<file path="config.mk">
export PLATFORM = ihp-sg13g2
export DESIGN_NAME = volume_ctrl
export DESIGN_NICKNAME = d
export VERILOG_FILES = /design/src/rtl/volume_ctrl.sv
export SDC_FILE = /design/constraint.sdc
export NUM_CORES = 1
export LEC_CHECK = 0
export BUFFER_PORTS_ARGS = -buffer_cell sg13g2_buf_1
export CAP_MARGIN = 20
export CORE_MARGIN = 35
export CORE_UTILIZATION = 32
export DETAILED_ROUTE_END_ITERATION = 10
export GPL_TIMING_DRIVEN = 0
export HOLD_SLACK_MARGIN = 0.02
export PLACE_DENSITY = 0.61
export SYNTH_ARGS = -nofsm -noshare
export SYNTH_HDL_FRONTEND = slang
export SYNTH_SLANG_ARGS = --single-unit
</file>
<file path="constraint.sdc">
create_clock -name clk -period 2.6 [get_ports clk]
set_clock_uncertainty 0.2 [all_clocks]
set_input_delay 0.52 -clock clk [delete_from_list [all_inputs] [get_ports clk]]
set_output_delay 0.52 -clock clk [all_outputs]
set_load 0.02 [all_outputs]
</file>
<file path="src/rtl/volume_ctrl.sv">
// Front-panel volume controller: up/down/mute buttons drive a saturating level
// with hold-to-repeat, mute with level restore, binary and BCD outputs.
module volume_ctrl #(
  parameter int VOL_MAX       = 10,
  parameter int VOL_INIT      = 5,
  parameter int STEP          = 1,
  parameter int HOLD_CYCLES   = 8,
  parameter int REPEAT_CYCLES = 4,
  localparam int VOL_W        = $clog2(VOL_MAX + 1)
) (
  input  logic             clk,
  input  logic             reset,
  input  logic             up,
  input  logic             down,
  input  logic             mute,
  output logic [VOL_W-1:0] volume,
  output logic [3:0]       vol_tens,
  output logic [3:0]       vol_ones,
  output logic             muted,
  output logic             changed
);

  typedef enum logic [1:0] {IDLE, UP_HELD, DOWN_HELD, MUTE_HELD} state_t;

  localparam int CNT_MAX = (HOLD_CYCLES > REPEAT_CYCLES) ? HOLD_CYCLES : REPEAT_CYCLES;
  localparam int CNT_W   = $clog2(CNT_MAX);
  localparam logic [CNT_W-1:0] HOLD_LAST = CNT_W'(HOLD_CYCLES - 1);
  localparam logic [CNT_W-1:0] REP_LAST  = CNT_W'(REPEAT_CYCLES - 1);
  localparam logic [VOL_W:0]   MAX_X     = (VOL_W + 1)'(VOL_MAX);
  localparam logic [VOL_W:0]   STEP_X    = (VOL_W + 1)'(STEP);
  localparam logic [VOL_W-1:0] INIT_V    = VOL_W'(VOL_INIT);

  state_t             state_q, state_d;
  logic [CNT_W-1:0]   cnt_q, cnt_d;
  logic               rep_q, rep_d;
  logic [VOL_W-1:0]   level_q, level_d;
  logic               muted_q, muted_d;
  logic               changed_q, changed_d;

  logic               btn;
  logic               fire;
  logic               act_up;
  logic               act_down;
  logic               toggle;
  logic [VOL_W:0]     sum_x;
  logic [VOL_W-1:0]   vol_d;

  always_ff @(posedge clk or posedge reset) begin
    if (reset) begin
      state_q   <= IDLE;
      cnt_q     <= '0;
      rep_q     <= 1'b0;
      level_q   <= INIT_V;
      muted_q   <= 1'b0;
      changed_q <= 1'b0;
    end else begin
      state_q   <= state_d;
      cnt_q     <= cnt_d;
      rep_q     <= rep_d;
      level_q   <= level_d;
      muted_q   <= muted_d;
      changed_q <= changed_d;
    end
  end

  always_comb begin
    state_d   = state_q;
    cnt_d     = cnt_q;
    rep_d     = rep_q;
    level_d   = level_q;
    muted_d   = muted_q;
    btn       = 1'b0;
    fire      = 1'b0;
    act_up    = 1'b0;
    act_down  = 1'b0;
    toggle    = 1'b0;
    sum_x     = {1'b0, level_q} + STEP_X;

    case (state_q)
      IDLE: begin
        cnt_d = '0;
        rep_d = 1'b0;
        if (up)        state_d = UP_HELD;
        else if (down) state_d = DOWN_HELD;
        else if (mute) state_d = MUTE_HELD;
      end
      UP_HELD, DOWN_HELD: begin
        btn = (state_q == UP_HELD) ? up : down;
        if (btn) begin
          if (!rep_q && cnt_q == HOLD_LAST) begin
            fire  = 1'b1;
            cnt_d = '0;
            rep_d = 1'b1;
          end else if (rep_q && cnt_q == REP_LAST) begin
            fire  = 1'b1;
            cnt_d = '0;
          end else begin
            cnt_d = cnt_q + 1'b1;
          end
        end else begin
          // A release only steps if auto-repeat never fired during the hold.
          fire    = !rep_q;
          state_d = IDLE;
        end
        act_up   = fire && (state_q == UP_HELD);
        act_down = fire && (state_q == DOWN_HELD);
      end
      MUTE_HELD: begin
        if (!mute) begin
          toggle  = 1'b1;
          state_d = IDLE;
        end
      end
      default: state_d = IDLE;
    endcase

    // Any step while muted only unmutes, so the saved level comes back intact.
    if (act_up || act_down) begin
      if (muted_q) begin
        muted_d = 1'b0;
      end else if (act_up) begin
        level_d = (sum_x > MAX_X) ? MAX_X[VOL_W-1:0] : sum_x[VOL_W-1:0];
      end else begin
        level_d = ({1'b0, level_q} >= STEP_X) ? (level_q - STEP_X[VOL_W-1:0]) : '0;
      end
    end
    if (toggle) muted_d = !muted_q;

    vol_d     = muted_d ? '0 : level_d;
    changed_d = (vol_d != volume) || (muted_d != muted_q);
  end

  assign volume   = muted_q ? '0 : level_q;
  assign vol_tens = 4'(8'(volume) / 8'd10);
  assign vol_ones = 4'(8'(volume) % 8'd10);
  assign muted    = muted_q;
  assign changed  = changed_q;

endmodule

</file>
# Word-level counts from Yosys, hierarchy flattened
# Cells that the tools add are included.
# totals
wordCells,70
input_bits,5
regBits,12
out_inout_bits,14
# op_classes
n_addsub,3
n_mux,31
div,2
n_reduce_logical,14
eq_ne,12
order_cmp,2
# ops
cell,n
4-bit 2-to-1 mux,7
1-bit 2-to-1 mux,13
2-bit 2-to-1 mux,5
3-bit 2-to-1 mux,3
4-bit by 4-bit divider with 8-bit output (second input constant),1
4-bit by 4-bit modulo with 8-bit output (second input constant),1
2-bit != test (second input constant),4
2-bit one-hot mux with 3 select lines,1
3-bit one-hot mux with 2 select lines,1
3-bit AND reduction,2
4-bit by 1-bit adder with 5-bit output (second input constant),1
5-bit by 4-bit greater-than comparator with 1-bit output (second input constant),1
2-bit equality test (second input constant),2
4-bit by 1-bit >= comparator with 1-bit output (second input constant),1
1-bit logical AND,4
4-bit != test,1
4-bit != test (second input constant),1
4-bit by 1-bit subtractor with 4-bit output (second input constant),1
3-bit by 1-bit adder with 3-bit output (second input constant),1
3-bit by 2-bit equality test with 1-bit output (second input constant),1
3-bit equality test (second input constant),1
2-bit by 1-bit equality test with 1-bit output (second input constant),1
1-bit logical NOT,2
2-bit logical NOT,1
6 further kinds,7

# Longest topological paths before layout
# Gate-level depths: netlist of run 1.
# logic_depth
word_depth,14
ltp_mapped,8
depth_no_buf,7

# Worst setup path before layout of run 1
# No wires, ideal clock.
# synth_timing
path_kind,register to output
startpoint,register muted_q (netlist: muted)
endpoint,output port vol_ones[2]
setup_slack_ps,1011
path_stages_with_launch,4
path_buffers,1
arrival_ps,869
t_required_ps,1880
cell_sequence,dfrbpq_1 buf_1 nor2_1 nor2b_1
# synth_via
elab_chain_cells,2
# synth_lines
element,line_no,text
"start, declared",37,"logic muted_q, muted_d;"
"start signal, assigned",61,muted_q <= muted_d;
4-bit 2-to-1 mux,133,assign volume = muted_q ? '0 : level_q;
named net volume[2],16,"output logic [VOL_W-1:0] volume,"
4-bit by 4-bit modulo with 8-bit output,135,assign vol_ones = 4'(8'(volume) % 8'd10);
"end, declared",18,"output logic [3:0] vol_ones,"
# The timed path passes the listed nets, and every way through them passes these cells.

# Worst setup path in the final report of run 1
# layout_timing
startpoint,register state_q[1]
endpoint,register changed_q (netlist: changed)
# layout_via
elab_chain_cells,12
word_cells_on_any_way,22
classes_between,eq/ne: 5; mux: 12; reduce/logical: 5
# layout_lines
element,line_no,text
"start, declared",33,"state_t state_q, state_d;"
"start signal, assigned",57,state_q <= state_d;
2-bit by 1-bit equality test with 1-bit output,"79, 88, 105",
1-bit 2-to-1 mux,88,btn = (state_q == UP_HELD) ? up : down;
1-bit 2-to-1 mux,89,if (btn) begin
1-bit 2-to-1 mux,79,case (state_q)
1-bit logical AND (on tied branches),"105, 106",
1-bit 2-to-1 mux,79,
4-bit 2-to-1 mux / 1-bit logical OR (equally long branches),"121, 118",
4-bit 2-to-1 mux / 1-bit 2-to-1 mux (equally long branches),"119, 118",
4-bit 2-to-1 mux / 1-bit 2-to-1 mux (equally long branches),"118, 127",
4-bit 2-to-1 mux,129,vol_d = muted_d ? '0 : level_d;
4-bit != test,130,changed_d = (vol_d != volume) || (muted_d != muted_q);
1-bit logical OR (*),130,
named net changed_d,38,"logic changed_q, changed_d;"
"end signal, assigned",62,changed_q <= changed_d;
"end, declared",38,
# The timed path passes the listed nets; every way through them passes the cells marked *. The select of a mux whose other input is x is not followed.
# A chain may end at the register's enable or synchronous reset.

==> results of run 1 <==
routing by layer:
layer / up-vias / global-route usage (%) / routed length [um]
Metal2: 466 / 7.284 / 2265
Metal3: 41 / 3.543 / 1660
Metal1: 552 / - / -
Metal5: - / 0 / 4
Metal4: 2 / 0 / 170
kinds of logic (layout without fill, tap and decap cells):
kind of cell | after synthesis | after routing | share of synthesized area (%)
xor gates and xnor gates | 2 | 2 | 1.624
other | 1 | 3 | 0.4061
DFF | 12 | 12 | 32.90
AOI/OAI and AO/OA | 44 | 44 | 25.38
and+or+nand+nor | 62 | 62 | 30.66
buffers and inverters | 20 | 46 | 8.021
muxes | 1 | 1 | 1.015
cell usage in the layout, fill, tap and decap left out:
| master | n |
|---|---|
| nor2b_1 | 5 |
| and3_1 | 1 |
| nand2_1 | 10 |
| nand2b_2 | 2 |
| buf_8 | 1 |
| buf_4 | 3 |
| or3_1 | 1 |
| tielo | 3 |
| a21oi_1 | 18 |
| a21o_1 | 9 |
| nand3_1 | 1 |
| o21ai_1 | 11 |
| xnor2_1 | 2 |
| dfrbpq_1 | 12 |
| nor2_1 | 18 |
| a221oi_1 | 3 |
| nor3_1 | 8 |
| nand2b_1 | 2 |
| a22oi_1 | 3 |
| and2_1 | 4 |
| nand4_1 | 3 |
| nand3b_1 | 1 |
| and4_1 | 1 |
| mux2_1 | 1 |
| or2_1 | 3 |
| buf_1 | 32 |
| inv_1 | 10 |
| nor4_1 | 2 |
registers in the layout, summed over array words and instances, names as in the netlist:
signal   flops
changed      1
muted        1
state_q      2
level_q      4
cnt_q        3
rep_q        1
worst max-delay path, stage by stage (launching register included):
cell and delay, ps:
dfrbpq_1 190, buf_8 80, buf_1 130, nand2b_2 180, mux2_1 180, a21oi_1 170
a21o_1 210, o21ai_1 140, nand4_1 140, o21ai_1 120
worst max-delay path by stage:
stage | start | end | slack, ps
after floorplan | muted$_DFF_PP0_ | vol_ones[2] | 1010
after CTS | state_q[1]$_DFFE_PP0P_ | changed$_DFF_PP0_ | 740
after global placement | up | changed$_DFF_PP0_ | 660
after detailed placement | up | changed$_DFF_PP0_ | 670
final | state_q[1]$_DFFE_PP0P_ | changed$_DFF_PP0_ | 730
after global routing | state_q[1]$_DFFE_PP0P_ | changed$_DFF_PP0_ | 650
power groups by stage:
stage	Clock, mW	Sequential, mW	Combinational, mW
final	0.0850	0.365	0.426
after global routing	0.0909	0.370	0.475
after CTS	0.0875	0.364	0.432
after detailed placement	0	0.368	0.428
after global placement	0	0.366	0.410
after floorplan	0	0.367	0.302
area by class of cell:
cell class / count / area [um2]
multi-input cells: 109 / 1049
repair buffers: 23 / 166.9
clock buffers: 3 / 43.55
tie cells: 3 / 21.77
plain buffers: 10 / 88.91
inverters: 10 / 54.43
fillers: 374 / 3331
flip-flops and latches: 12 / 587.9
through the flow:
| stage | power (mW) | util [%] | instance area, um2 |
|---|---|---|---|
| 3_5_place_dp | 0.7958 | 36.84 | 1969 |
| 4_1_cts | 0.8829 | 37.66 | 2012 |
| 5_1_grt | 0.9364 | 37.66 | 2012 |
| 2_1_floorplan | 0.6690 | - | 1802 |
| 3_3_place_gp | 0.7762 | 35.76 | 1911 |
| 6_report | 0.8756 | 37.66 | 2012 |
==> flow_metrics.tcl, run 1 <==
set metrics [dict create \
    min_to "cnt_q[0]$_DFFE_PP0P_" \
    slew_violations 0 \
    vias 1061 \
    worst_slew_pin_slew_ps 249.1 \
    final.period_utilization_pct 71.78 \
    fmax_ghz 0.5358 \
    hp-class "reg -> reg" \
    drt_iter0_drc 46 \
    p_clk_share_pct 9.7 \
    min_period_ps 1866 \
    ant_nets 0 \
    seq_area_frac_synth_pct 32.90 \
    hpwl_um 3329 \
    grt_remaining_overflow 0 \
    synth_area_leader_cell "dfrbpq_1" \
    rsz0062_at_grt "false" \
    track_usage_pct 2.605 \
    swShare_pct 38.73 \
    internal-power_uw 536.3 \
    cp-end-kind "flop" \
    final_nets 177 \
    setup_tns_ps 0 \
    ys_seq_elements 12 \
    worstPathMaxFanout 8 \
    diodes 0 \
    cts-root-buf "buf_4" \
    die_w_um 144.7 \
    cp.required_ps 2440 \
    drt_wl_total_um 4100 \
    r2r_slack_ps 730 \
    combPwrFrac_pct 48.6 \
    power_density_nw_per_um2 435.2 \
    h-tree-depth 1 \
    wl_per_cell_um 24.12 \
    insertion_delay_ps 170 \
    io-pin-count 19 \
    drv_fanout 0 \
    yosysTopAreaCellShare_pct 32.90 \
    critPathKind "reg -> reg" \
    fp.dieH_um 144.7 \
    r2r_cells 9 \
    synth.distinct_cells 27 \
    final.setup.worst_slack_ps 733.7 \
    cts_setup_buffers 0 \
    numCtsBuffers 3 \
    slew_headroom_pct 90.07 \
    p_leak_nw 210.7 \
    path_clk_slew_ps 50 \
    setup_viol 0 \
    ctsHoldBuffers 0 \
    io_buffers 15 \
    synth_area_leaders "dfrbpq_1 33%, a21oi_1 9.1%, nor2_1 7.3%" \
    synth-warning-count 1 \
    p_switching_uw 339.1 \
    cts_tree "built" \
    area_growth_pct 12.59 \
    clock_path_buffers 2 \
    grt_max_degree 9 \
    cp-start-kind "flop" \
    final_cells 170 \
    synth-main-ff-cell "dfrbpq_1" \
    core_um2 5343 \
    viasPerCell 6.241 \
    row_count 19 \
    syn_avg_cell_area_um2 12.59 \
    final_layout_size_suffix_gt1_share_pct 3.529 \
    gp_congestion 0.4962 \
    hold_viol_final 0 \
    synthCells 142 \
    grt_antenna_before_repair 0 \
    grt_pass1_vias 1040 \
    cp.arrival_ps 1710 \
    maxCapViolCount 0 \
    holdPathStages 1 \
    drc_errors 0 \
    r2r_end "changed$_DFF_PP0_" \
    rr_startpoint "state_q[1]$_DFFE_PP0P_" \
    status "finished, final reports clean" \
    hold_start "cnt_q[0]$_DFFE_PP0P_" \
    seqPwrFrac_pct 41.6 \
    cts.sinks 12 \
    dp_worst_setup_slack_ps 671.1 \
    cts-resized-gates 0 \
    whs_ps 116.4 \
    synth_commonest_cells "18 x a21oi_1, 18 x nor2_1, 12 x dfrbpq_1" \
    drt_pass1_iterations 4 \
    peakVddDrop_mv 5.011 \
    start_util_pct 33.45 \
    grt_pass1_wl_um 6444 \
    syn-cell-area_um2 1787 \
    die_area_um2 20950 \
    dp_cells 167 \
    tap_cells 0 \
]
Power figures use the tool's default switching activity.
==> run 2: changes to the inputs <==
==> constraint.sdc (replaced) <==
create_clock -name clk -period 1.8 [get_ports clk]
set_clock_uncertainty 0.2 [all_clocks]
set_input_delay 0.36 -clock clk [delete_from_list [all_inputs] [get_ports clk]]
set_output_delay 0.36 -clock clk [all_outputs]
set_load 0.02 [all_outputs]
==> run 2 against run 1 <==
  * Clock power grew 44%
  * Flip-flop and latch count unchanged
  * Via count down 2.1%
  * Design area up 1.8%
  * Combinational power increased by 47%
  * Non-clock buffer count up 3
  * Worst hold slack barely moved
  * Wire length fell by 0.90%
  * Cell count increased by 1.8%
==> flow_metrics.tcl, run 2 (synthesized netlist as in run 1, its figures left out) <==
set metrics [dict create \
    drc_errors 0 \
    peakVddDrop_mv 7.316 \
    fmax_ghz 0.5833 \
    io-pin-count 19 \
    cts_tree "built" \
    worst_slew_pin_slew_ps 236.0 \
    final_layout_size_suffix_gt1_share_pct 6.358 \
    holdPathStages 1 \
    setup_tns_ps 0 \
    min_period_ps 1714 \
    hp-class "reg -> reg" \
    power_density_nw_per_um2 622.2 \
    setup_viol 0 \
    wl_per_cell_um 23.49 \
    grt_antenna_before_repair 0 \
    clock_path_buffers 2 \
    seqPwrFrac_pct 41.4 \
    swShare_pct 38.54 \
    vias 1039 \
    grt_pass1_wl_um 6429 \
    power_mw 1.275 \
    io_buffers 15 \
    die_w_um 144.7 \
    final.period_utilization_pct 95.24 \
    cp.required_ps 1640 \
    drv_fanout 0 \
    place_area_um2 1969 \
    cp.arrival_ps 1550 \
    grt_remaining_overflow 0 \
    final_cells 173 \
    hpwl_um 3329 \
    final_nets 180 \
    largest_reg_flops 4 \
    r2r_cells 9 \
    dp_cells 167 \
    cp-start-kind "flop" \
    area_growth_pct 14.62 \
    rsz0062_at_grt "false" \
    slew_headroom_pct 90.59 \
    hold_viol_final 0 \
    worstPathMaxFanout 8 \
    core_um2 5343 \
    final.setup.worst_slack_ps 85.60 \
    stdcell_area_um2 2048 \
    layout.cells.most_common "buf_1" \
    dp_worst_setup_slack_ps -44.49 \
    grt_max_degree 9 \
    track_usage_pct 2.600 \
    utilization_pct 38.34 \
    p_switching_uw 491.2 \
    tap_cells 0 \
    die_area_um2 20950 \
    gp_congestion 0.4962 \
    fp.dieH_um 144.7 \
    viasPerCell 6.006 \
    insertion_delay_ps 170 \
    maxCapViolCount 0 \
    cts-root-buf "buf_4" \
    p_leak_nw 209.4 \
    path_clk_slew_ps 50 \
    diodes 0 \
    drt_pass1_iterations 4 \
    internal-power_uw 783.1 \
    p_clk_share_pct 9.6 \
    drt_iter0_drc 53 \
    whs_ps 116.5 \
    largest_registers "level_q x4, cnt_q x3, state_q x2" \
    largest_register "level_q" \
    grt_pass1_vias 1041 \
    ant_nets 0 \
    critPathKind "reg -> reg" \
    row_count 19 \
    cp-end-kind "flop" \
    numCtsBuffers 3 \
    h-tree-depth 1 \
    drt_wl_total_um 4063 \
    combPwrFrac_pct 49.0 \
    slew_violations 0 \
    final_cell_mix "33 x buf_1, 18 x nor2_1, 17 x a21oi_1" \
    cts.sinks 12 \
    status "finished, final reports clean" \
    start_util_pct 33.45 \
]
run 2: cell count changes in the layout (fill, tap and decap cells not counted), sizes merged:
cell  previous run  this run
buf             36        39
run 2: repair_timing:
action                                  in CTS  in global routing
gates resized for setup                      2                  2
hold buffers                                 0                  0
endpoints found under the setup margin       1                  1
setup buffers                                0                  3
hold endpoints to repair                     0                  0
run 2: final cells by class:
class                           count  area (um2)
Tie cell                            3       21.77
Timing Repair Buffer               26       192.3
Clock buffer                        3       43.55
Multi-Input combinational cell    109        1060
Inverter                           10       54.43
Sequential cell                    12       587.9
Fill cell                         370        3295
Buffer                             10       88.91
run 2: power groups by stage:
stage / registers, mW / clock network, mW / logic (mW)
floorplan: 0.531 / 0 / 0.436
global placement: 0.529 / 0 / 0.592
detailed placement: 0.531 / 0 / 0.619
CTS: 0.526 / 0.126 / 0.626
global route: 0.535 / 0.131 / 0.696
finish: 0.527 / 0.122 / 0.625
run 2: path summary, 6_finish.rpt:
kind | startpoint | to | slack (ps)
hold reg to reg | cnt_q[0]$_DFFE_PP0P_ | cnt_q[0]$_DFFE_PP0P_ | 120
setup / recovery | state_q[1]$_DFFE_PP0P_ | changed$_DFF_PP0_ | 90
max in group asynchronous | reset | state_q[0]$_DFFE_PP0P_ | 890
hold / removal | cnt_q[0]$_DFFE_PP0P_ | cnt_q[0]$_DFFE_PP0P_ | 120
setup reg to reg | state_q[1]$_DFFE_PP0P_ | changed$_DFF_PP0_ | 90
min in group asynchronous | reset | level_q[3]$_DFF_PP0_ | 370
run 2: metal layers:
metal / GRT usage, % / wire length [um] / share of wire [%] / vias to the layer above
Metal1: - / - / - / 558
Metal2: 7.242 / 2281 / 56 / 454
Metal3: 3.560 / 1600 / 39 / 27
Metal4: 0 / 181 / 4.5 / 0
Metal5: 0 / 0 / 0 / -
run 2: critical path: stages (launching register included):
cell and delay [ps]:
dfrbpq_1 200, buf_8 80, buf_2 110, nand2b_2 110, mux2_1 190, nand2b_2 150
a21o_2 170, o21ai_1 130, nand4_1 130, o21ai_1 120
==> run 3: changes to the inputs <==
--- a/config.mk
+++ b/config.mk
@@ -8,11 +8,11 @@
 export BUFFER_PORTS_ARGS = -buffer_cell sg13g2_buf_1
 export CAP_MARGIN = 20
 export CORE_MARGIN = 35
-export CORE_UTILIZATION = 32
+export CORE_UTILIZATION = 45
 export DETAILED_ROUTE_END_ITERATION = 10
 export GPL_TIMING_DRIVEN = 0
 export HOLD_SLACK_MARGIN = 0.02
-export PLACE_DENSITY = 0.61
+export PLACE_DENSITY = 0.77
 export SYNTH_ARGS = -nofsm -noshare
 export SYNTH_HDL_FRONTEND = slang
 export SYNTH_SLANG_ARGS = --single-unit
==> run 3 against run 2 <==
  * Worst hold slack better by 3.8 ps
  * Cell count is 0.58% lower
  * Sequential share of layout area is 0.39 points higher
  * Sequential power hardly changed
  * Critical path type unchanged
  * Global-route usage is 0.42 points higher
  * Clock-buffer cell count stayed put
  * Register-to-register slack better by 50 ps
  * Maximum frequency is 3.1% higher
  * First-iteration DRC count is 60% higher
  * Largest cell class unchanged
  * Utilization is 18 points higher
==> flow_metrics.tcl, run 3 (synthesized netlist as in run 1, its figures left out) <==
set metrics [dict create \
    hold_viol_final 0 \
    wl_per_cell_um 22.47 \
    final.period_utilization_pct 92.41 \
    cts.sinks 12 \
    area_growth_pct 13.10 \
    hold_start "cnt_q[1]$_DFFE_PP0P_" \
    p_switching_uw 485.2 \
    fmax_ghz 0.6012 \
    clock_path_buffers 2 \
    numCtsBuffers 3 \
    cts-root-buf "buf_2" \
    track_usage_pct 3.024 \
    cts_tree "built" \
    io_buffers 15 \
    path_clk_slew_ps 70 \
    slew_violations 0 \
    drc_errors 0 \
    combPwrFrac_pct 50.2 \
    p_leak_nw 103.9 \
    fp.dieH_um 133.0 \
    cp-start-kind "flop" \
    vias 1041 \
    drt_pass1_iterations 4 \
    largest_registers "level_q x4, cnt_q x3, state_q x2" \
    tap_cells 0 \
    cp.arrival_ps 1500 \
    core_um2 3565 \
    start_util_pct 50.13 \
    hp-class "reg -> reg" \
    largest_reg_flops 4 \
    rsz0062_at_grt "false" \
    die_w_um 133.0 \
    grt_antenna_before_repair 0 \
    drt_iter0_drc 85 \
    grt_pass1_vias 1027 \
    startpoint "state_q[1]$_DFFE_PP0P_" \
    row_count 15 \
    worstPathMaxFanout 6 \
    seqPwrFrac_pct 42.6 \
    io-pin-count 19 \
    hpwl_um 3178 \
    rr_startpoint "state_q[1]$_DFFE_PP0P_" \
    h-tree-depth 1 \
    largest_register "level_q" \
    drv_fanout 0 \
    ctsHoldBuffers 0 \
    swShare_pct 39.26 \
    setup_viol 0 \
    die_area_um2 17690 \
    cp.required_ps 1640 \
    min_period_ps 1663 \
    critPathKind "reg -> reg" \
    layout.cells.most_common "buf_1" \
    gp_congestion 0.4801 \
    maxCapViolCount 0 \
    grt_pass1_wl_um 6127 \
    place_area_um2 1969 \
    p_clk_share_pct 7.3 \
    power_mw 1.236 \
    final_cell_mix "33 x buf_1, 18 x nor2_1, 17 x a21oi_1" \
    ant_nets 0 \
    final_layout_size_suffix_gt1_share_pct 5.233 \
    grt_remaining_overflow 0 \
    whs_ps 120.3 \
    drt_wl_total_um 3865 \
    worst_slew_pin_slew_ps 240.5 \
    grt_max_degree 9 \
    insertion_delay_ps 170 \
    power_density_nw_per_um2 611.3 \
    slew_headroom_pct 90.41 \
    status "finished, final reports clean" \
    stdcell_area_um2 2021 \
    diodes 0 \
    viasPerCell 6.052 \
    final_nets 179 \
    cp-end-kind "flop" \
    peakVddDrop_mv 6.105 \
    internal-power_uw 750.3 \
]
==> run 3: final timing paths <==
path	endpoint	slack, ps	depth (start not counted)
max in group asynchronous	level_q[1]$_DFF_PP0_	920	3
max	changed$_DFF_PP0_	140	8
min reg2reg	cnt_q[1]$_DFFE_PP0P_	120	2
min	cnt_q[1]$_DFFE_PP0P_	120	2
min in group asynchronous	rep_q$_DFFE_PP0P_	350	3
max reg2reg	changed$_DFF_PP0_	140	8
==> run 3: worst max-delay path: stages (launching register included) <==
cell	delay, ps
dfrbpq_1	200
buf_8	80
nand2b_2	130
mux2_1	170
nand2b_2	160
a21o_1	170
o21ai_1	140
nand4_1	140
o21ai_1	130
==> run 3: area by class of cell <==
type                            count  area, um2
Fill cell                         205       1544
Multi-Input combinational cell    109       1058
Sequential cell                    12      587.9
Timing Repair Buffer               25      183.3
Buffer                             10      88.91
Inverter                           10      54.43
Clock buffer                        3      27.22
Tie cell                            3      21.77
==> run 3: stage by stage <==
step / cells / utilization, % / setup TNS [ps] / setup slack, ps
final: 172 / 56.69 / 0 / 136.5
after global routing: 172 / 56.69 / 0 / 21.60
after CTS: 170 / 55.98 / 0 / 12.57
after detailed placement: 167 / 55.22 / -2.803 / -2.803
after global placement: 159 / 53.59 / 0 / 44.82
after floorplan: 144 / - / 0 / 332.0
==> run 3: metal layers <==
metal	global-route usage [%]	wire length [um]	vias to the layer above
Metal1	-	-	558
Metal2	7.281	2001	453
Metal3	5.039	1707	30
Metal4	0	156	0
Metal5	0	0	-
==> run 3: what timing repair did <==
item | in CTS | in global routing
setup endpoints to repair | 0 | 1
setup buffers | 0 | 2
hold endpoints to repair | 0 | 0
gates resized for setup | 0 | 3
==> run 3: power groups by stage <==
stage	clock, mW	combinational (mW)	sequential (mW)
floorplan	0	0.436	0.531
global placement	0	0.583	0.529
detailed placement	0	0.614	0.532
CTS	0.0950	0.617	0.524
global route	0.106	0.688	0.532
finish	0.0896	0.620	0.526
